**config.mk**
```make
export PLATFORM = ihp-sg13g2
export DESIGN_NAME = instr_encoder_flat
export DESIGN_NICKNAME = d
export VERILOG_FILES = /design/src/rtl/instr_encoder_if.sv /design/src/rtl/instr_encoder.sv /design/src/flat_wrapper.sv
export SDC_FILE = /design/constraint.sdc
export NUM_CORES = 1
export LEC_CHECK = 0
export CAP_MARGIN = 10
export CORE_UTILIZATION = 50
export CTS_CLUSTER_SIZE = 7
export DETAILED_ROUTE_END_ITERATION = 8
export DONT_BUFFER_PORTS = 1
export PLACE_DENSITY = 0.69
export SLEW_MARGIN = 10
export SYNTH_ARGS = -nofsm -noshare
export SYNTH_HDL_FRONTEND = slang
export SYNTH_SLANG_ARGS = --single-unit
```
**constraint.sdc**
```tcl
create_clock -name clk -period 2.6 [get_ports clk]
set_clock_uncertainty 0.1 [all_clocks]
set_input_delay 0.13 -clock clk [delete_from_list [all_inputs] [get_ports clk]]
set_output_delay 0.13 -clock clk [all_outputs]
set_load 0.02 [all_outputs]
```
**src/rtl/instr_encoder_if.sv**
```systemverilog
// Request/response bundle for instr_encoder: request side carries the instruction
// fields, response side carries encoded words, their addresses and the illegal-op reporting.
interface instr_encoder_if;
  logic        in_valid;
  logic        in_ready;
  logic [2:0]  in_op;
  logic [4:0]  in_rs;
  logic [4:0]  in_rt;
  logic [4:0]  in_rd;
  logic [5:0]  in_funct;
  logic [15:0] in_imm;
  logic        out_valid;
  logic        out_ready;
  logic [31:0] out_instr;
  logic [31:0] out_addr;
  logic        err_illegal;
  logic [7:0]  err_count;

  modport slave (
    input  in_valid, in_op, in_rs, in_rt, in_rd, in_funct, in_imm, out_ready,
    output in_ready, out_valid, out_instr, out_addr, err_illegal, err_count
  );

  modport master (
    output in_valid, in_op, in_rs, in_rt, in_rd, in_funct, in_imm, out_ready,
    input  in_ready, out_valid, out_instr, out_addr, err_illegal, err_count
  );
endinterface

```
**src/rtl/instr_encoder.sv**
```systemverilog
// MIPS-style instruction encoder feeding a 4-entry FIFO with running byte addresses.
// Define INSTR_ENC_ERRCNT_EN to enable the saturating illegal-request counter on err_count.
module instr_encoder (
  input logic            clk,
  input logic            reset,
  instr_encoder_if.slave bus
);
  localparam int unsigned Depth = 4;

  logic [31:0] mem_q [Depth];
  logic [1:0]  wr_ptr_q;
  logic [1:0]  rd_ptr_q;
  logic [2:0]  count_q;
  logic [2:0]  count_d;
  logic [31:0] addr_q;
  logic        err_q;

  logic        legal;
  logic [31:0] enc;
  logic        accept;
  logic        push;
  logic        pop;
  logic        illegal;

  always_comb begin
    legal = 1'b1;
    enc   = '0;
    case (bus.in_op)
      3'd0: enc = {6'b000000, bus.in_rs, bus.in_rt, bus.in_rd, 5'b00000, bus.in_funct};
      3'd1: enc = {6'b001000, bus.in_rs, bus.in_rt, bus.in_imm};
      3'd2: enc = {6'b100011, bus.in_rs, bus.in_rt, bus.in_imm};
      3'd3: enc = {6'b101011, bus.in_rs, bus.in_rt, bus.in_imm};
      3'd4: enc = {6'b000100, bus.in_rs, bus.in_rt, bus.in_imm};
      default: legal = 1'b0;
    endcase
  end

  assign bus.in_ready  = (count_q < 3'd4);
  assign bus.out_valid = (count_q != 3'd0);
  assign bus.out_instr = bus.out_valid ? mem_q[rd_ptr_q] : 32'h0;
  assign bus.out_addr  = addr_q;
  assign bus.err_illegal = err_q;

  // Illegal requests still consume a handshake but never reach the FIFO.
  assign accept  = bus.in_valid & bus.in_ready;
  assign push    = accept & legal;
  assign illegal = accept & ~legal;
  assign pop     = bus.out_valid & bus.out_ready;

  always_comb begin
    count_d = count_q;
    case ({push, pop})
      2'b10:   count_d = count_q + 3'd1;
      2'b01:   count_d = count_q - 3'd1;
      default: count_d = count_q;
    endcase
  end

  always_ff @(posedge clk) begin
    if (reset) begin
      wr_ptr_q <= 2'd0;
      rd_ptr_q <= 2'd0;
      count_q  <= 3'd0;
      addr_q   <= 32'h0;
      err_q    <= 1'b0;
    end else begin
      count_q <= count_d;
      err_q   <= illegal;
      if (push) begin
        wr_ptr_q <= wr_ptr_q + 2'd1;
      end
      if (pop) begin
        rd_ptr_q <= rd_ptr_q + 2'd1;
        addr_q   <= addr_q + 32'd4;
      end
    end
  end

  // Storage needs no reset; occupancy alone decides what is visible.
  always_ff @(posedge clk) begin
    if (push && !reset) begin
      mem_q[wr_ptr_q] <= enc;
    end
  end

`ifdef INSTR_ENC_ERRCNT_EN
  logic [7:0] err_count_q;

  always_ff @(posedge clk) begin
    if (reset) begin
      err_count_q <= 8'h00;
    end else if (illegal && (err_count_q != 8'hFF)) begin
      err_count_q <= err_count_q + 8'd1;
    end
  end

  assign bus.err_count = err_count_q;
`else
  assign bus.err_count = 8'h00;
`endif

endmodule

```
**src/flat_wrapper.sv**
```systemverilog
// flat-port wrapper written by rule: the top's interface ports become plain ports
module instr_encoder_flat 
  (clk, reset, bus_in_valid, bus_in_op, bus_in_rs, bus_in_rt, bus_in_rd, bus_in_funct, bus_in_imm, bus_out_ready, bus_in_ready, bus_out_valid, bus_out_instr, bus_out_addr, bus_err_illegal, bus_err_count);
  instr_encoder_if bus_i ();
  input logic clk;
  input logic reset;
  input wire logic [$bits(bus_i.in_valid)-1:0] bus_in_valid;
  input wire logic [$bits(bus_i.in_op)-1:0] bus_in_op;
  input wire logic [$bits(bus_i.in_rs)-1:0] bus_in_rs;
  input wire logic [$bits(bus_i.in_rt)-1:0] bus_in_rt;
  input wire logic [$bits(bus_i.in_rd)-1:0] bus_in_rd;
  input wire logic [$bits(bus_i.in_funct)-1:0] bus_in_funct;
  input wire logic [$bits(bus_i.in_imm)-1:0] bus_in_imm;
  input wire logic [$bits(bus_i.out_ready)-1:0] bus_out_ready;
  output wire logic [$bits(bus_i.in_ready)-1:0] bus_in_ready;
  output wire logic [$bits(bus_i.out_valid)-1:0] bus_out_valid;
  output wire logic [$bits(bus_i.out_instr)-1:0] bus_out_instr;
  output wire logic [$bits(bus_i.out_addr)-1:0] bus_out_addr;
  output wire logic [$bits(bus_i.err_illegal)-1:0] bus_err_illegal;
  output wire logic [$bits(bus_i.err_count)-1:0] bus_err_count;
  assign bus_i.in_valid = bus_in_valid;
  assign bus_i.in_op = bus_in_op;
  assign bus_i.in_rs = bus_in_rs;
  assign bus_i.in_rt = bus_in_rt;
  assign bus_i.in_rd = bus_in_rd;
  assign bus_i.in_funct = bus_in_funct;
  assign bus_i.in_imm = bus_in_imm;
  assign bus_i.out_ready = bus_out_ready;
  assign bus_in_ready = bus_i.in_ready;
  assign bus_out_valid = bus_i.out_valid;
  assign bus_out_instr = bus_i.out_instr;
  assign bus_out_addr = bus_i.out_addr;
  assign bus_err_illegal = bus_i.err_illegal;
  assign bus_err_count = bus_i.err_count;
  instr_encoder u_core (.clk(clk), .reset(reset), .bus(bus_i));
endmodule
```
* Yosys cells after proc, flatten, opt, wreduce, memory -nomap -nowiden
Memories as Yosys holds them, arrays and structs flattened. A register that Yosys moved wholly into a read port is not among the register bits. Cells that the tools add are included.
Word-level totals: memories 1, memory bits (writable) 128, register bits 40, input bits 44
Cells by class: add/sub/neg operators 5, equal/unequal tests 6, muxes and demuxes 8, reduce and logical (&&, ||, !) cells 6, bitwise gates (word level) 5, magnitude comparators 1
Memory list:
- u_core.mem_q | depth 4, bits a word 32, rd ports 1, clocked after Yosys merged registers in 1, wr ports 1, line instr_encoder.sv:10 | logic [31:0] mem_q [Depth];
Operators with widths (count):
- case mux 32 bit (5 select lines) | 1
- adder 32 x 3 -> 32 bit, second input constant | 1
- 2-to-1 mux 32 bit | 1
- equality test 3 x 2 -> 1 bit, second input constant | 2
- case mux 3 bit (2 select lines) | 1
- OR reduction 5 bit | 1
- adder 2 x 1 -> 2 bit, second input constant | 2
- bitwise AND 1 bit | 4
- 2-to-1 mux 2 bit | 2
- adder 3 x 1 -> 3 bit, second input constant | 1
- equality test 3 x 1 -> 1 bit, second input constant | 1
- equality test 3 bit, second input constant | 1
- logical NOT 3 bit | 1
- less-than comparator 3 bit, second input constant | 1
- 2-to-1 mux 1 bit | 3
- nonzero test 3 bit | 1
- subtractor 3 x 1 -> 3 bit, second input constant | 1
- equality test 2 x 1 -> 1 bit, second input constant | 1
- equality test 2 bit, second input constant | 1
- nonzero test 2 bit | 1
- logical AND 1 bit | 1
- logical NOT 1 bit | 1
- NOT 1 bit | 1

* Logic depth before layout (Yosys ltp)
Gate-level depths: netlist of the first run.
depth in word-level cells 7, gate-level depth with buffers 8, gate-level depth less buffers 5

* Least setup slack after synthesis of the first run
OpenSTA, ideal clock, no wires.
path kind register to output, from reg with a tool-made name, to out bus_out_instr[27], slack 1.228 ns, stages on the path, launching flop included 7, arrival 1.142 ns, path buffers 4, required time 2.370 ns, cells stage by stage dfrbpq_1 -> buf_1 -> buf_4 -> buf_2 -> mux4_1 -> and2_1 -> buf_1
RTL lines:
- end, declared | line flat_wrapper.sv:17 | output wire logic [$bits(bus_i.out_instr)-1:0] bus_out_instr;

* Worst setup path in the final report of the first run
from reg u_core.count_q[2], to out bus_out_instr[25]
Between the ends: word-level cells in the longest chain between the ends 2
RTL lines:
- start, declared | line instr_encoder.sv:13 | logic [2:0] count_q;
- start signal, assigned | line instr_encoder.sv:67 | count_q <= count_d;
- nonzero test 3 bit | line instr_encoder.sv:39 | assign bus.out_valid = (count_q != 3'd0);
- 2-to-1 mux 32 bit | line instr_encoder.sv:40 | assign bus.out_instr = bus.out_valid ? mem_q[rd_ptr_q] : 32'h0;
Every way passes these cells.

==> qor.txt, run 1 <==
# resized after CTS - 0
Slew @ Worst Pin - 0.433 ns
most frequent CP cell - buf_1
critical path type - flip-flop to output port
Overall Global Routing Usage - 0.0859
Crit-path slowest cell - dfrbpq_1
Layout Utilization - 0.613
WP buf/inv - 6
Post-Syn Area per Cell - 22.9 µm²
CTS tree - built
CP max FO - 8
PwrDens - 420 nW/µm²
PortBufs - 0
ys flop type - dfrbpq_1
Reg power frac - 0.531
Setup TNS Final - 0 ns
drt first pass iters - 4
GRT Residual Overflow - 0
post-synthesis register bit count - 156
HPWL after DPL - 19.3 mm
global-route wire length before repair - 40.6 mm
site row count - 44
FILL cells - 1354
max-fanout violation count - 1
TAP cells - 0
worst stage delay on the critical path - 0.24 ns
clock tree root driver cell - buf_8
via count - 5066
Final setup viols - 0
final hold vios - 0
P_sw - 1270 µW
Max clock buf depth - 3
GPL Wtd Cong - 0.522
final worst-path cycle share - 0.797
CTS Buf Count - 49
Iter 0 DRT Violations - 169
crit path cell chain - nor3_2, inv_1, buf_1, buf_1, buf_1, buf_1, buf_1, and2_1
Slew headroom - 0.827
yosys warns - 1
Slew Limit Fails - 0
DRC - 0
IO Pins - 119
final wirelength - 26.9 mm
post-synthesis cell count - 628
Area growth, synth to finish - 20.0%
switch share - 0.175
vias per cell - 5.88
CP startpoint kind - flip-flop
vias in the first global route - 5607
die height - 205 µm
Worst setup EP type - output port
outcome - complete, but fails checks
Clk Latency, worst-skew pair - 0.37 ns
largest net degree at the start of global routing - 58
Crit path max-delay family - buffers and inverters
post-route minimum period - 2.07 ns
max cap viols - 0
clk sinks - 156
Final #Nets - 903
antenna diode count - 0
clock-pin slew on the worst setup and hold paths - 0.03 ns
distinct cell type count after synthesis - 33
leak pwr - 0.799 µW
Routed WL per cell - 31.3 µm
Power, Total - 7260 µW
sequential fraction of the synthesis area - 0.531
H-tree levels - 5
Tightest Hold Check Type - input pin to flip-flop
Worst VDD drop - 5.86 mV
Initial Util - 0.511
ratio of cells with drive above 1 in the final layout - 0.0743
WP data required - 2.37 ns
Die ar. - 41900 µm²
combinational group share of total power - 0.106
post-route ant nets - 0
die width - 205 µm
failing checks - fanout limit
critical path arrival - 1.84 ns
Clk pwr share - 0.363
Int Power - 5990 µW
mapped cell area - 14400 µm²
max frequency - 483 MHz
unrepaired setup endpoints after global routing - no
CORE AREA - 28200 µm²
initial antenna violation count - 0
-- worst register-to-register path, delay by kind of cell (launching register included) --
family        cells  stage delay [ns]
flops             1             0.29
mux               1             0.19
buf+inv           1             0.24
simple gates      3             0.82
-- synthesized netlist by cell type, types with 2 or more instances --
master	count	area, µm²
dfrbpq_1	156	7640
mux2_1	156	2830
and2_1	56	508
buf_1	35	254
nor2_1	35	254
mux4_1	29	1100
inv_1	16	87.1
nor2b_1	15	136
o21ai_1	11	99.8
buf_2	10	90.7
nand2_1	10	72.6
nand4_1	10	109
a21oi_1	9	81.6
buf_4	9	131
and4_1	8	116
nand3_1	8	72.6
nor3_1	8	72.6
nor4_2	8	174
xor2_1	7	102
buf_8	5	118
or3_1	5	63.5
xnor2_1	5	72.6
nor3_2	4	65.3
and3_1	3	38.1
a221oi_1	2	29.0
-- power groups by stage --
stage	sequential [µW]	clock, µW	combinational (µW)
after floorplan	3830	0	633
after global placement	3860	0	713
after detailed placement	3880	0	726
after CTS	3860	2670	769
after global routing	3880	2780	834
final	3850	2640	769
-- placed cells by master, fill, tap and decap left out, drive strengths merged --
cell,n
mux4,29
tielo,11
dfrbpq,156
a21oi,9
mux2,156
tiehi,156
or3,5
inv,20
and2,56
nor2b,16
o21ai,11
and4,8
nand3b,1
nor3,12
nand4,10
a221oi,2
nor2,35
dlygate4sd3,23
buf,100
xnor2,5
and3,3
nand2,11
xor2,7
nand3,8
or2,1
nand2b,1
nor4,9
-- state kept, by name, indices dropped and copies added, names as in the netlist, named ones only --
signal,count
u_core.mem_q,116
u_core.count_q,3
u_core.bus.out_addr,30
u_core.rd_ptr_q,2
u_core.bus.err_illegal,1
u_core.wr_ptr_q,2
-- final timing paths --
check                    startpoint                       to  slack [ns]  cells past startpoint
max               u_core.count_q[2]        bus_out_instr[25]        0.53                      8
min                   bus_in_imm[3]       u_core.mem_q[3][3]        0.02                      3
max reg2reg  u_core.bus.out_addr[3]  u_core.bus.out_addr[21]        0.84                      5
min reg2reg     u_core.mem_q[3][28]      u_core.mem_q[3][28]        0.21                      1
-- through the flow --
stage / instance area (µm²) / hold WS (ns) / std cells / worst slack (ns)
5_1_grt: 17300 / 0.0162 / 861 / 0.350
3_5_place_dp: 15300 / 0.107 / 773 / 0.684
2_1_floorplan: 15600 / 0.131 / 793 / 1.23
3_3_place_gp: 15300 / 0.105 / 773 / 0.754
4_1_cts: 17200 / 0.000920 / 849 / 0.495
6_report: 17300 / 0.0233 / 861 / 0.528
-- repair_timing --
action	CTS	global route
setup buffers	0	0
endpoints found under the hold margin	150	0
hold buffers	23	0
-- area by class of cell --
type / count / area [µm²] / share of cell area
sequential: 156 / 7640 / 0.442
multi-input combinational: 395 / 6070 / 0.351
clock buffer: 49 / 1500 / 0.0870
tie: 167 / 1210 / 0.0701
timing repair buffer: 74 / 748 / 0.0433
inverter: 16 / 87.1 / 0.00504
clock inverter: 4 / 21.8 / 0.00126
-- metal layers --
metal   track usage  vias up  routed length, µm
Metal5            0        -                  2
Metal4     0.000530        2                245
Metal1            -     2664                  -
Metal3        0.144       53              12400
Metal2        0.205     2347              14200
-- cells by family (layout without fill, tap and decap cells) --
family	Yosys count	after routing	synth area share
AO/OA/AOI/OAI	22	22	0.0146
XOR/XNOR	12	12	0.0121
buffers and inverters	75	143	0.0472
flip-flops	156	156	0.531
multiplexers	185	185	0.273
other	2	167	0.00101
AND/OR/NAND/NOR	176	176	0.121
(Power assumes the default switching activity.)
==> run 2, diff against run 1 <==
==> constraint.sdc (replaced) <==
create_clock -name clk -period 2.03 [get_ports clk]
set_clock_uncertainty 0.1 [all_clocks]
set_input_delay 0.1015 -clock clk [delete_from_list [all_inputs] [get_ports clk]]
set_output_delay 0.1015 -clock clk [all_outputs]
set_load 0.02 [all_outputs]
==> run 2 against run 1 <==
  * The flow still finishes with violations (fanout limit)
  * Sequential power is 28% higher
  * Register-to-register slack got worse by 0.54 ns
  * Clock power increased by 28%
  * Global-route usage about the same
  * Largest power group unchanged
==> qor.txt, run 2 (synthesis gave the netlist of run 1 again) <==
outcome - complete, but fails checks
max reg flops - 116
vias in the first global route - 5595
Biggest register - u_core.mem_q
Iter 0 DRT Violations - 244
leak pwr - 0.786 µW
CTS tree - built
Routed WL per cell - 30.6 µm
FILL cells - 1339
Slew @ Worst Pin - 0.447 ns
Overall Global Routing Usage - 0.0862
CORE AREA - 28200 µm²
site row count - 44
PortBufs - 0
IO Pins - 119
CP startpoint kind - input pin
Placed Instances - 780
Final #Nets - 922
depth of the most critical reg-to-reg path - 5
Slew Limit Fails - 0
failing checks - fanout limit
GRT Residual Overflow - 0
largest net degree at the start of global routing - 59
TAP cells - 0
WP data required - 2.18 ns
Worst VDD drop - 3.85 mV
critical path type - input pin to flip-flop
PwrDens - 531 nW/µm²
via count - 5135
post-route minimum period - 1.92 ns
Tightest Hold Check Type - input pin to flip-flop
H-tree levels - 5
clock-pin slew on the worst setup and hold paths - 0.03 ns
CTS Buf Count - 49
post-route ant nets - 0
die height - 205 µm
Die ar. - 41900 µm²
Initial Util - 0.511
final std cells w/o fill - 880
Worst setup EP type - flip-flop
Area growth, synth to finish - 21.9%
die width - 205 µm
unrepaired setup endpoints after global routing - no
final wirelength - 27.0 mm
max cap viols - 0
area of the multi-input gates - 6070 µm²
global-route wire length before repair - 40.9 mm
max-fanout violation count - 1
critical path arrival - 2.07 ns
final hold vios - 0
vias per cell - 5.84
max frequency - 521 MHz
drt first pass iters - 4
clk sinks - 156
final worst-path cycle share - 0.945
Max clock buf depth - 3
ratio of cells with drive above 1 in the final layout - 0.0818
most frequent cells in the layout - mux2_1 (156), dfrbpq_1 (156), tiehi (156)
Slew headroom - 0.822
Setup TNS Final - 0 ns
DRC - 0
HPWL after DPL - 19.2 mm
register area - 7640 µm²
initial antenna violation count - 0
Final setup viols - 0
GPL Wtd Cong - 0.523
hold path depth - 3
Clk Latency, worst-skew pair - 0.37 ns
CP max FO - 8
antenna diode count - 0
clock tree root driver cell - buf_8
==> run 2: what timing repair did <==
item,CTS,global route
hold endpoints to repair,156,0
gates cloned,0,0
pin swaps,0,1
hold buffers,34,0
setup buffers,0,1
gates resized for setup,1,1
setup endpoints to repair,4,17
==> run 2: layout make-up <==
type,instances,share of cell area
clock buffers,49,0.0857
clock inverters,4,0.00124
inverters,16,0.00506
multi-input cells,395,0.346
flip-flops and latches,156,0.435
tie cells,167,0.0690
repair buffers,93,0.0583
==> run 2: final timing paths <==
kind,from,to,slack [ns]
worst max-delay path,bus_in_op[0],u_core.mem_q[1][29],0.11
worst min-delay path,bus_in_rd[3],u_core.mem_q[3][14],0.01
worst max register to register,u_core.bus.out_addr[3],u_core.bus.out_addr[21],0.30
worst min register to register,u_core.mem_q[0][1],u_core.mem_q[0][1],0.22
==> run 2: power breakdown <==
group	internal, µW	switching [µW]	total (µW)
Combinational	580	431	1010
Clock	2340	1040	3380
Sequential	4770	162	4930
Total	7690	1630	9320
==> run 2: stage by stage <==
stage / area, µm² / util / hold WS, ns / total power [µW] / worst slack, ns
detailed placement: 15400 / 0.546 / 0.0724 / 5900 / 0.278
floorplan: 15600 / - / 0.102 / 5710 / 0.678
CTS: 17500 / 0.620 / 0.000483 / 9350 / 0.0236
finish: 17600 / 0.623 / 0.0110 / 9320 / 0.111
global route: 17600 / 0.623 / 0.00643 / 9610 / 0.0199
global placement: 15400 / 0.546 / 0.0751 / 5860 / 0.350
==> run 2: worst max-delay path, stage by stage <==
cell	delay [ns]
dlygate4sd3_1	0.39
o21ai_1	0.19
dlygate4sd3_1	0.46
nand2_2	0.09
nor4_2	0.28
buf_1	0.33
mux2_1	0.23
==> run 2: layer usage <==
layer / GRT usage / up-vias / wire [µm]
Metal5: 0 / - / 0
Metal4: 0 / 0 / 260
Metal3: 0.137 / 47 / 12100
Metal2: 0.215 / 2377 / 14600
Metal1: - / 2711 / -
